--- src/rtl/and3_sweep_driver_pkg.sv ---
// Shared definitions for the AND-gate sweep driver: FSM encoding and hold-timer width.
package and3_sweep_driver_pkg;

    typedef enum logic [1:0] {
        ST_IDLE = 2'd0,
        ST_RUN  = 2'd1,
        ST_DONE = 2'd2
    } state_t;

    // Wide enough to count up to a hold of 16 cycles.
    localparam int HOLD_W = 5;

endpackage

--- src/rtl/and3_sweep_driver_hold_timer.sv ---
// Per-vector hold timer: counts cycles while enabled and flags the last held cycle.
module hold_timer
    import and3_sweep_driver_pkg::*;
#(
    parameter int HOLD_CYCLES = 1
) (
    input  logic clk,
    input  logic reset_n,
    input  logic clear,
    input  logic enable,
    output logic expire
);

    localparam logic [HOLD_W-1:0] TERM = HOLD_W'(HOLD_CYCLES - 1);

    logic [HOLD_W-1:0] count_q;
    logic [HOLD_W-1:0] count_d;

    assign expire = enable && (count_q == TERM);

    always_comb begin
        count_d = count_q;
        if (clear) begin
            count_d = '0;
        end else if (enable) begin
            count_d = expire ? '0 : count_q + 1'b1;
        end
    end

    always_ff @(posedge clk or negedge reset_n) begin
        if (!reset_n) begin
            count_q <= '0;
        end else begin
            count_q <= count_d;
        end
    end

endmodule

--- src/rtl/and3_sweep_driver.sv ---
// Drives every input combination onto the AND gate, captures the observed truth
// table and records the first vector whose response differs from an ideal AND.
//
// state   | meaning
// IDLE    | waiting for start, vec parked at 0
// RUN     | sweeping vectors, sampling s_in on the last held cycle
// DONE    | sweep complete, outputs frozen until start or reset
module and3_sweep_driver
    import and3_sweep_driver_pkg::*;
#(
    parameter int N           = 3,
    parameter int HOLD_CYCLES = 1
) (
    input  logic              clk,
    input  logic              reset_n,
    input  logic              start,
    input  logic              s_in,
    output logic [N-1:0]      vec,
    output logic              busy,
    output logic              done,
    output logic [2**N-1:0]   result,
    output logic              mismatch,
    output logic [N-1:0]      err_index
);

    localparam int          NV   = 2**N;
    localparam logic [N-1:0] LAST = '1;

    state_t          state_q, state_d;
    logic [N-1:0]    vec_q, vec_d;
    logic [NV-1:0]   result_q, result_d;
    logic            mismatch_q, mismatch_d;
    logic [N-1:0]    err_q, err_d;

    logic            timer_clear;
    logic            timer_en;
    logic            expire;
    logic            expected;

    // The timer is held cleared outside RUN so the first vector gets a full hold.
    assign timer_clear = (state_q != ST_RUN);
    assign timer_en    = (state_q == ST_RUN);

    hold_timer #(
        .HOLD_CYCLES (HOLD_CYCLES)
    ) u_hold_timer (
        .clk     (clk),
        .reset_n (reset_n),
        .clear   (timer_clear),
        .enable  (timer_en),
        .expire  (expire)
    );

    assign expected = (vec_q == LAST);

    always_comb begin
        state_d    = state_q;
        vec_d      = vec_q;
        result_d   = result_q;
        mismatch_d = mismatch_q;
        err_d      = err_q;
        case (state_q)
            ST_IDLE, ST_DONE: begin
                if (start) begin
                    state_d    = ST_RUN;
                    vec_d      = '0;
                    result_d   = '0;
                    mismatch_d = 1'b0;
                    err_d      = '0;
                end
            end
            ST_RUN: begin
                if (expire) begin
                    result_d[vec_q] = s_in;
                    if ((s_in != expected) && !mismatch_q) begin
                        mismatch_d = 1'b1;
                        err_d      = vec_q;
                    end
                    if (vec_q == LAST) begin
                        state_d = ST_DONE;
                    end else begin
                        vec_d = vec_q + 1'b1;
                    end
                end
            end
            default: begin
                state_d = ST_IDLE;
            end
        endcase
    end

    always_ff @(posedge clk or negedge reset_n) begin
        if (!reset_n) begin
            state_q    <= ST_IDLE;
            vec_q      <= '0;
            result_q   <= '0;
            mismatch_q <= 1'b0;
            err_q      <= '0;
        end else begin
            state_q    <= state_d;
            vec_q      <= vec_d;
            result_q   <= result_d;
            mismatch_q <= mismatch_d;
            err_q      <= err_d;
        end
    end

    assign vec       = vec_q;
    assign busy      = (state_q == ST_RUN);
    assign done      = (state_q == ST_DONE);
    assign result    = result_q;
    assign mismatch  = mismatch_q;
    assign err_index = err_q;

endmodule
--- config.mk ---
export PLATFORM = ihp-sg13g2
export DESIGN_NAME = and3_sweep_driver
export DESIGN_NICKNAME = d
export VERILOG_FILES = /design/src/rtl/and3_sweep_driver_pkg.sv /design/src/rtl/and3_sweep_driver_hold_timer.sv /design/src/rtl/and3_sweep_driver.sv
export SDC_FILE = /design/constraint.sdc
export NUM_CORES = 1
export LEC_CHECK = 0
export BUFFER_PORTS_ARGS = -buffer_cell sg13g2_buf_2
export CORE_MARGIN = 20
export CORE_UTILIZATION = 30
export DETAILED_ROUTE_END_ITERATION = 7
export PLACE_DENSITY = 0.45
export SYNTH_ARGS = -nofsm -noshare
export SYNTH_HDL_FRONTEND = slang
export SYNTH_SLANG_ARGS = --single-unit
--- constraint.sdc ---
create_clock -name clk -period 3.85 [get_ports clk]
set_clock_uncertainty 0.2 [all_clocks]
set_input_delay 0.77 -clock clk [delete_from_list [all_inputs] [get_ports clk]]
set_output_delay 0.77 -clock clk [all_outputs]
set_load 0.005 [all_outputs]
# Yosys cells after proc, flatten, opt, wreduce, memory -nomap -nowiden

Index checks and enable logic that the tools add are counted.

Word-level logic and storage cells: 57
Output and inout bits: 17
Latch bits: 0
Memory bits (writable): 0
Memories kept: 0
Memory bits (read-only): 0
Input port bits: 4
Register bits after elaboration: 22

$lt $le $gt $ge: 2
Multipliers: 0
Equality and inequality tests: 10
Mux-type cells: 24
Bitwise operators: 0
Add/subtract/negate cells: 2
Divide/modulo/power cells: 0
Reduce and logical (&&, ||, !) cells: 13
Shift-type cells: 0

Operator list:

| kind                                                               | number |
|---|---|
| two-way mux 8 bit                                                  | 2 |
| one-hot mux 8 bit (2 select lines)                                 | 1 |
| two-way mux 3 bit                                                  | 5 |
| two-way mux 5 bit                                                  | 3 |
| one-hot mux 3 bit (2 select lines)                                 | 2 |
| inequality test 2 bit (second input constant)                      | 5 |
| bitwise mux 8 bit                                                  | 1 |
| AND reduction 4 bit                                                | 2 |
| two-way mux 2 bit                                                  | 3 |
| AND reduction 3 bit                                                | 2 |
| adder 5 x 1 -> 5 bit (second input constant)                       | 1 |
| zero test 5 bit                                                    | 1 |
| < comparator 3 x 4 -> 1 bit (second input constant)                | 1 |
| two-way mux 1 bit                                                  | 4 |
| one-hot mux 2 bit (2 select lines)                                 | 1 |
| nonzero test 2 bit                                                 | 2 |
| adder 3 x 1 -> 3 bit (second input constant)                       | 1 |
| demux 1 bit (select 3 bit)                                         | 1 |
| == test 3 bit (second input constant)                              | 1 |
| greater-or-equal comparator 3 x 1 -> 1 bit (second input constant) | 1 |
| logical AND 1 bit                                                  | 3 |
| == test 2 x 1 -> 1 bit (second input constant)                     | 1 |
| == test 2 bit (second input constant)                              | 1 |
| zero test 2 bit                                                    | 1 |
| 5 further kinds                                                    | 5 |

# Logic depth before layout (Yosys ltp)

Gate-level depths: netlist (run 1).

Depth in word-level cells: 7
Gate-level depth with buffers: 6

# By module

From an unflattened synthesis (run 1), not the netlist that was laid out.

Cell total of the unflattened synthesis: 120
Area, all modules: 2093.8 um^2

By module, submodules not included:

| module            | cells an instance | area an instance (um^2) | instances |
|---|---|---|---|
| and3_sweep_driver | 95                | 1647.4                  | 1 |
| hold_timer        | 25                | 446.3                   | 1 |

# Least setup slack after synthesis (run 1)

No wires, ideal clock.

Path type: input-to-reg
Start point: in s_in
End point: reg err_q[1] (netlist: err_index[1])
Setup time: 122 ps
Data required time: 3528 ps
Slack: 2338 ps
Buffers on the path: 0
Arrival time: 1189 ps
Stages on the path: 3
Cells stage by stage: xor2_1 -> nor3_2 -> mux2_1

Cells in the longest elaborated chain, start to end: 4

RTL lines:

| what                            | RTL line                 | RTL |
|---|---|---|
| start: declaration              | and3_sweep_driver.sv:17  | `input logic s_in,` |
| inequality test 1 bit           | and3_sweep_driver.sv:75  | `if ((s_in != expected) && !mismatch_q) begin` |
| logical AND 1 bit               | and3_sweep_driver.sv:75  |  |
| inequality test 2 bit (no line) | --                       |  |
| AND reduction 4 bit (no line)   | --                       |  |
| end signal: assignment          | and3_sweep_driver.sv:104 | `err_q <= err_d;` |
| end: declaration                | and3_sweep_driver.sv:33  | `logic [N-1:0] err_q, err_d;` |

No other way between the ends.
A chain may end at the register's enable or synchronous reset.

# Final worst setup path (run 1)

Start point: reg state_q[1]
End point: out busy

Cells in the longest elaborated chain, start to end: 1

RTL lines:

| what                     | RTL line                 | RTL |
|---|---|---|
| start: declaration       | and3_sweep_driver.sv:29  | `state_t state_q, state_d;` |
| start signal: assignment | and3_sweep_driver.sv:100 | `state_q <= state_d;` |
| == test 2 x 1 -> 1 bit   | and3_sweep_driver.sv:109 | `assign busy = (state_q == ST_RUN);` |
| end: declaration         | and3_sweep_driver.sv:19  | `output logic busy,` |

No other way between the ends.

==> results of run 1 <==
-- area by class of cell --
| class | instances | area [um2] | area share |
|---|---|---|---|
| clock inverters | 2 | 10.89 | 0.004789 |
| inverters | 2 | 12.70 | 0.005587 |
| multi-input cells | 82 | 852.8 | 0.3751 |
| repair buffers | 29 | 246.8 | 0.1085 |
| clock buffers | 5 | 72.58 | 0.03192 |
| flip-flops and latches | 22 | 1078 | 0.4741 |
-- power by group through the flow --
stage	registers [mW]	clock network, mW	logic [mW]
2_1_floorplan	0.435	0	0.171
3_3_place_gp	0.437	0	0.267
3_5_place_dp	0.439	0	0.264
4_1_cts	0.435	0.104	0.266
5_1_grt	0.440	0.112	0.291
6_report	0.432	0.0994	0.261
-- critical path, delay by kind of cell, from the launching register on --
kind	cells	cell delay (ps)
flip-flops	1	180
buffers and inverters	2	160
AND/OR/NAND/NOR	1	200
-- worst min-delay path by stage --
| stage | from | endpoint | slack [ps] | depth (start not counted) |
|---|---|---|---|---|
| floorplan | result[1]$_DFFE_PN0P_ | result[1]$_DFFE_PN0P_ | 90 | 2 |
| global placement | result[3]$_DFFE_PN0P_ | result[3]$_DFFE_PN0P_ | 90 | 2 |
| detailed placement | result[5]$_DFFE_PN0P_ | result[5]$_DFFE_PN0P_ | 100 | 2 |
| CTS | result[0]$_DFFE_PN0P_ | result[0]$_DFFE_PN0P_ | 110 | 2 |
| global route | result[3]$_DFFE_PN0P_ | result[3]$_DFFE_PN0P_ | 130 | 2 |
| finish | result[3]$_DFFE_PN0P_ | result[3]$_DFFE_PN0P_ | 110 | 2 |
-- kinds of logic after synthesis --
kind of cell	synth area share
buffers and inverters	0.03009
XOR/XNOR	0.03647
flip-flops	0.5416
multiplexers	0.03647
AO/OA/AOI/OAI	0.1047
AND/OR/NAND/NOR	0.2507
-- placed cells by master, fill, tap and decap left out, drive strengths merged, types with 5 or more instances in the layout --
cell    instances
o21ai          10
a22oi           8
nand2b          5
nor4            5
dfrbpq         22
and2            6
nand3           9
nand2          11
buf            34
nor2            7
-- cell usage after synthesis, types with 3 or more instances --
library cell	count	area, um2
a22oi_1	8	86.79
and2_1	6	54.43
dfrbpq_1	22	1078
mux2_1	4	72.58
nand2_1	11	79.83
nand2b_1	4	36.29
nand3_1	9	81.65
nor2_1	7	50.80
nor2b_1	3	27.22
nor4_2	3	65.32
o21ai_1	10	90.72
xor2_1	4	58.06
-- flip-flops by register name, indices dropped and copies added, names as in the netlist --
register / count
vec: 3
err_index: 3
mismatch: 1
result: 8
state_q: 2
u_hold_timer.count_q: 5
-- per-layer routing --
| metal | part of all wire | wire length, um | track usage | vias to the layer above |
|---|---|---|---|---|
| Metal4 | 0.0054 | 20 | 0 | 0 |
| Metal3 | 0.46 | 1713 | 0.06107 | 8 |
| Metal5 | 0 | 0 | 0 | - |
| Metal1 | - | - | - | 472 |
| Metal2 | 0.53 | 1977 | 0.08921 | 414 |
==> results.cfg, run 1 <==
[place]
dp.cells = 135
port_buffers = 20
post-dp-hpwl_um = 2828
gp_congestion = 0.4808
dp_slack_ps = 2147
placed_area_um2 = 2190

[synthesis]
yosysUniqueCellTypes = 27
netlist_area_um2 = 1990
synth_flop_cell = dfrbpq_1
syn_inst = 110
synth-seq-cells = 22
yosys_warnings = 1
postSynthAreaPerCell_um2 = 18.09
syn_nets = 114
seq_area_frac_synth = 0.5416

[setup_path]
cp-endpoint = busy
worstSetupEndpointType = primary output
arrival_ps = 720
r2r-end = vec[2]$_DFFE_PN0P_
crit_chain = nand2b_2, inv_2, buf_2
cpPeakStageDelay_ps = 200
cp-start-kind = flop
r2r_setup_slack_ps = 2330
startpoint = state_q[1]$_DFFE_PN0P_
ff2ff_path_depth = 6
r2r_start = state_q[1]$_DFFE_PN0P_
crit_required_ps = 2880
cp_max_fo = 8
slowest_stage = nand2b_2
crit_type = reg -> out

[timing]
worst_hold_slack_ps = 106.3
finalCritPeriodShare = 0.4393
rsz0062_at_grt = false
fin_setup_tns_ps = 0
hold_viol_final = 0
drv_fanout = 0
slew_violations = 0
fmaxAchievable_mhz = 591.3
fin_crit_ps = 1691
max-slew-margin-rel = 0.8576
tightest_slew_ps = 357.0
postLayoutSetupSlackWorst_ps = 2159
setup_violations = 0

[clock_tree]
clock_latency_ps = 190
post_cts.repair.setup_buffers = 0
cts_resized = 0
cts-root-buf = buf_4
cts_buffers = 5
cts_hold_buf = 0
cts.sink_count = 22
cts.path.max_buffers = 2
htree_levels = 2
cts_tree = done
clk_pin_slew_worst_paths_ps = 40

[power]
combPwrFrac = 0.329
p_leak_nw = 250.3
seq_power_share = 0.545
total_power_mw = 0.7926
power_density_nw_per_um2 = 348.6
switchingPower_mw = 0.2271
p_clk_frac = 0.125
ir_drop_mv = 1.738
switching_share = 0.2865
p_int_mw = 0.5652

[grt]
antenna_found_initial = 0
grt_pass1_vias = 921
grt_pass1_wl_um = 5839
grt_max_degree = 9
overflow = 0
track_usage = 0.03675

[routing]
first_iter_violations = 35
firstDrtPassIters = 4
wl_per_cell_um = 26.13
drc = 0
via_per_inst = 6.296
ant_nets = 0
postRouteWirelength_um = 3711
via_count = 894

[flow_run]
maxCapViolCount = 0

[die]
die_y_um = 121.5
die_x_um = 121.5
die_area_um2 = 14750
rows = 20
taps = 0
coreArea_um2 = 6133
num_io_pins = 21
initial_core_util = 0.3246

[hold_path]
min_path_type = reg -> reg

[cells_and_area]
nets = 146
syn2layout_area_growth_pct = 14.22
insertedDiodeCount = 0
final_area_um2 = 2273
utilization = 0.3707
layout-drive-gt1-share = 0.2183
instances_no_fill = 142
nFillCells = 397

[outcome]
status = complete, no violations
(Power assumes the default switching activity.)
==> inputs of run 2 (changes only) <==
==> constraint.sdc (replaced) <==
create_clock -name clk -period 1.6 [get_ports clk]
set_clock_uncertainty 0.2 [all_clocks]
set_input_delay 0.32 -clock clk [delete_from_list [all_inputs] [get_ports clk]]
set_output_delay 0.32 -clock clk [all_outputs]
set_load 0.005 [all_outputs]
==> run 2 against run 1 <==
  * Clock power is 150% higher
  * First-iteration DRC count is 66% higher
  * Via count is 1.9% lower
  * Critical endpoint is now vec[0]$_DFFE_PN0P_
  * Largest power group unchanged
  * Hold slack better by 2.2 ps
==> results.cfg, run 2 (synthesis results as in run 1) <==
[clock_tree]
cts.path.max_buffers = 2
cts.sink_count = 22
htree_levels = 2
cts-root-buf = buf_4
cts_buffers = 5
cts_resized = 0
post_cts.repair.setup_buffers = 0
clk_pin_slew_worst_paths_ps = 50
cts_tree = done
clock_latency_ps = 190
cts_hold_buf = 0

[setup_path]
crit_top_cell = buf_1
cp_top_family = simple AND/OR/NAND/NOR gates
cp-start-kind = flop
arrival_ps = 1280
cp_num_buf_inv = 2
cpPeakStageDelay_ps = 230
crit_chain = nor4_2, nand3b_1, buf_1, buf_1, o21ai_1, a21oi_1
cp_max_fo = 6
slowest_stage = dfrbpq_1
crit_type = reg -> reg
crit_required_ps = 1470
worstSetupEndpointType = flop

[routing]
postRouteWirelength_um = 3688
metal2Wirelength_um = 1975
drc = 0
route.metal3.wl_um = 1687
via_count = 877
firstDrtPassIters = 4
via_per_inst = 6.090
wl_metal4_um = 25
wl_per_cell_um = 25.61
ant_nets = 0
first_iter_violations = 58

[grt]
track_usage = 0.03704
overflow = 0
grt_pass1_wl_um = 5904
grt_max_degree = 9
antenna_found_initial = 0
grt_pass1_vias = 955

[place]
port_buffers = 20
dp.cells = 137
dp_slack_ps = 198.6
gp_congestion = 0.4753
post-dp-hpwl_um = 2815

[flow_run]
maxCapViolCount = 0

[power]
ir_drop_mv = 4.119
combPwrFrac = 0.330
p_leak_nw = 247.8
switchingPower_mw = 0.5490
p_int_mw = 1.368
switching_share = 0.2863
p_clk_frac = 0.127
power_density_nw_per_um2 = 838.1
seq_power_share = 0.543

[timing]
fin_setup_tns_ps = 0
hold_viol_final = 0
drv_fanout = 0
fin_crit_ps = 1410
setup_violations = 0
rsz0062_at_grt = false
fmaxAchievable_mhz = 709.3
postLayoutSetupSlackWorst_ps = 190.2
slew_violations = 0
tightest_slew_ps = 257.0
max-slew-margin-rel = 0.8975
finalCritPeriodShare = 0.8812

[outcome]
status = complete, no violations

[cells_and_area]
largest_reg_flops = 8
nFillCells = 404
instances_no_fill = 144
final_common_cell = dfrbpq_1
mostFrequentLayoutCells = dfrbpq_1 (22), buf_2 (20), nand2_1 (11), buf_1 (11), o21ai_1 (10)
layout-drive-gt1-share = 0.2153
nets = 148
syn2layout_area_growth_pct = 14.95
insertedDiodeCount = 0

[die]
taps = 0
die_x_um = 121.5
initial_core_util = 0.3246
die_y_um = 121.5
die_area_um2 = 14750
num_io_pins = 21
coreArea_um2 = 6133
rows = 20

[hold_path]
min_path_type = reg -> reg
==> run 2: final cells by class <==
class,count,area (um2),area share
clock buffers,5,72.58,0.03172
repair buffers,31,261.3,0.1142
inverters,2,12.70,0.005551
flip-flops and latches,22,1078,0.4711
multi-input cells,82,852.8,0.3727
clock inverters,2,10.89,0.004758
==> run 2: worst paths after layout <==
| kind | start | to | slack (ps) | cells past startpoint |
|---|---|---|---|---|
| max | u_hold_timer.count_q[1]$_DFF_PN0_ | vec[0]$_DFFE_PN0P_ | 190 | 6 |
| max reg2reg | u_hold_timer.count_q[1]$_DFF_PN0_ | vec[0]$_DFFE_PN0P_ | 190 | 6 |
| min reg2reg | result[0]$_DFFE_PN0P_ | result[0]$_DFFE_PN0P_ | 110 | 2 |
| min | result[0]$_DFFE_PN0P_ | result[0]$_DFFE_PN0P_ | 110 | 2 |
| min in group asynchronous | reset_n | result[6]$_DFFE_PN0P_ | 170 | 1 |
| max in group asynchronous | reset_n | state_q[0]$_DFFE_PN0P_ | 740 | 2 |
==> run 2: layer usage <==
metal / GRT usage / part of all wire
Metal4: 0 / 0.0068
Metal5: 0 / 0
Metal2: 0.08823 / 0.54
Metal3: 0.06281 / 0.46
==> run 2: power groups by stage <==
stage	registers [mW]	clock network (mW)	logic, mW
2_1_floorplan	1.05	0	0.411
3_3_place_gp	1.05	0	0.644
3_5_place_dp	1.05	0	0.640
4_1_cts	1.05	0.250	0.644
5_1_grt	1.06	0.269	0.706
6_report	1.04	0.244	0.632
==> run 2: worst reg2reg max path, delay by kind of cell, from the launching register on <==
kind	cells	stage delay, ps
buffers and inverters	2	300
and+or+nand+nor	2	390
DFF	1	230
AOI/OAI and AO/OA	2	150
==> run 2: metrics by stage <==
stage	utilization	hold WS [ps]	instance area [um2]	power [mW]
2_1_floorplan	-	85.17	1990	1.457
3_3_place_gp	0.3595	101.3	2205	1.696
3_5_place_dp	0.3595	94.77	2205	1.695
4_1_cts	0.3731	112.0	2288	1.939
5_1_grt	0.3731	123.7	2288	2.034
6_report	0.3731	108.4	2288	1.918
==> inputs of run 3 (changes only) <==
--- a/config.mk
+++ b/config.mk
@@ -9,6 +9,7 @@
 export CORE_MARGIN = 20
 export CORE_UTILIZATION = 30
 export DETAILED_ROUTE_END_ITERATION = 7
+export HOLD_SLACK_MARGIN = 0.08
 export PLACE_DENSITY = 0.45
 export SYNTH_ARGS = -nofsm -noshare
 export SYNTH_HDL_FRONTEND = slang
==> constraint.sdc (replaced) <==
create_clock -name clk -period 1.6 [get_ports clk]
set_clock_uncertainty 0.2 [all_clocks]
set_input_delay 0.08 -clock clk [delete_from_list [all_inputs] [get_ports clk]]
set_output_delay 0.08 -clock clk [all_outputs]
set_load 0.005 [all_outputs]
==> run 3 against run 2 <==
  * Sequential share of layout area down 0.84 points
  * Via count up 3.6%
  * Maximum frequency down 1.6%
  * Flip-flop and latch count unchanged
  * Total power up 0.67%
  * Core utilization up 0.68 points
  * Critical path depth unchanged
  * Cell count up 1.4%
  * Global-route usage up 0.15 points
  * Non-clock buffer count up 2
  * Register-to-register slack worse by 20 ps
  * Largest power group unchanged
==> results.cfg, run 3 (synthesis results as in run 1) <==
[cells_and_area]
nets = 150
largest_reg_flops = 8
utilization = 0.3799
mostFrequentLayoutCells = dfrbpq_1 (22), buf_2 (20), nand2_1 (11)
layout-drive-gt1-share = 0.2123
insertedDiodeCount = 0
final_common_cell = dfrbpq_1
instances_no_fill = 146
final_area_um2 = 2330
nFillCells = 401
syn2layout_area_growth_pct = 17.05

[die]
die_area_um2 = 14750
die_y_um = 121.5
die_x_um = 121.5
taps = 0
rows = 20
num_io_pins = 21
initial_core_util = 0.3246
coreArea_um2 = 6133

[clock_tree]
clk_pin_slew_worst_paths_ps = 50
cts.path.max_buffers = 2
clock_latency_ps = 190
htree_levels = 2
cts.sink_count = 22
cts_tree = done
post_cts.repair.setup_buffers = 0
cts_buffers = 5
cts-root-buf = buf_4

[power]
switching_share = 0.2891
switchingPower_mw = 0.5580
ir_drop_mv = 6.771
total_power_mw = 1.930
p_clk_frac = 0.128
combPwrFrac = 0.332
p_int_mw = 1.372
power_density_nw_per_um2 = 828.6
seq_power_share = 0.540
p_leak_nw = 246.1

[setup_path]
crit_chain = nor4_2, nand3b_1, buf_1, buf_1, o21ai_1, a21oi_1
arrival_ps = 1310
cp-start-kind = flop
cpPeakStageDelay_ps = 230
cp_num_buf_inv = 2
r2r-end = vec[0]$_DFFE_PN0P_
ff2ff_path_depth = 6
worstSetupEndpointType = flop
crit_top_cell = buf_1
crit_type = reg -> reg
slowest_stage = dfrbpq_1
cp_max_fo = 6
r2r_setup_slack_ps = 170
r2r_start = u_hold_timer.count_q[1]$_DFF_PN0_
cp_top_family = simple AND/OR/NAND/NOR gates
crit_required_ps = 1470

[timing]
worst_hold_slack_ps = 105.6
tightest_slew_ps = 259.3
fin_setup_tns_ps = 0
fmaxAchievable_mhz = 698.0
postLayoutSetupSlackWorst_ps = 167.4
hold_viol_final = 0
drv_fanout = 0
max-slew-margin-rel = 0.8966
setup_violations = 0
rsz0062_at_grt = false
slew_violations = 0
fin_crit_ps = 1433
finalCritPeriodShare = 0.8954

[routing]
firstDrtPassIters = 4
drc = 0
postRouteWirelength_um = 3732
ant_nets = 0
wl_per_cell_um = 25.56
route.metal3.wl_um = 1748
via_count = 909
wl_metal4_um = 50
first_iter_violations = 62
via_per_inst = 6.226
metal2Wirelength_um = 1934

[outcome]
status = complete, no violations

[place]
port_buffers = 20
dp_slack_ps = 181.8
dp.cells = 136
post-dp-hpwl_um = 2756
gp_congestion = 0.4755
placed_area_um2 = 2197

[hold_path]
min_path_type = reg -> reg
min_from = result[1]$_DFFE_PN0P_
holdPathStages = 2
whs_endpoint = result[1]$_DFFE_PN0P_

[grt]
track_usage = 0.03853
grt_pass1_vias = 956
antenna_found_initial = 0
grt_max_degree = 9
overflow = 0
grt_pass1_wl_um = 6069

[flow_run]
maxCapViolCount = 0
-- run 3: cell types whose count changed in the layout (fill, tap and decap cells not counted) --
| cell | change |
|---|---|
| dlygate4sd3_1 | +3 |
| buf_1 | -1 |
-- run 3: repair_timing --
action | 4_1_cts | 5_1_grt
hold buffers | 3 | 0
endpoints found under the hold margin | 11 | 0
gates resized for setup | 0 | 0
-- run 3: final cells by class --
type,count,area (um2),area share
Timing Repair Buffer,33,303.0,0.1301
Multi-Input combinational cell,82,852.8,0.3660
Clock buffer,5,72.58,0.03115
Inverter,2,12.70,0.005452
Clock inverter,2,10.89,0.004673
Sequential cell,22,1078,0.4626
-- run 3: worst min-delay path, delay by kind of cell (launching register included) --
family             cells  cell delay, ps
and+or+nand+nor        1              40
AOI/OAI and AO/OA      1              40
DFF                    1             190
-- run 3: how the worst max path moves through the flow --
stage	start	endpoint	slack, ps	depth (start not counted)
after floorplan	u_hold_timer.count_q[1]$_DFF_PN0_	err_index[1]$_DFFE_PN0P_	400	4
after global placement	u_hold_timer.count_q[1]$_DFF_PN0_	vec[0]$_DFFE_PN0P_	260	6
after detailed placement	u_hold_timer.count_q[1]$_DFF_PN0_	vec[0]$_DFFE_PN0P_	180	6
after CTS	u_hold_timer.count_q[1]$_DFF_PN0_	vec[0]$_DFFE_PN0P_	170	6
after global routing	u_hold_timer.count_q[1]$_DFF_PN0_	vec[0]$_DFFE_PN0P_	50	6
final	u_hold_timer.count_q[1]$_DFF_PN0_	vec[0]$_DFFE_PN0P_	170	6
-- run 3: power by group through the flow --
stage | logic, mW | clock network, mW | registers [mW]
floorplan | 0.411 | 0 | 1.05
global placement | 0.640 | 0 | 1.06
detailed placement | 0.635 | 0 | 1.06
CTS | 0.648 | 0.254 | 1.05
global route | 0.717 | 0.278 | 1.06
finish | 0.641 | 0.247 | 1.04
-- run 3: per-layer routing --
metal / part of all wire / global-route usage / vias to the layer above
Metal1: - / - / 477
Metal2: 0.52 / 0.09085 / 424
Metal3: 0.47 / 0.06605 / 8
Metal4: 0.013 / 0 / 0
Metal5: 0 / 0 / -
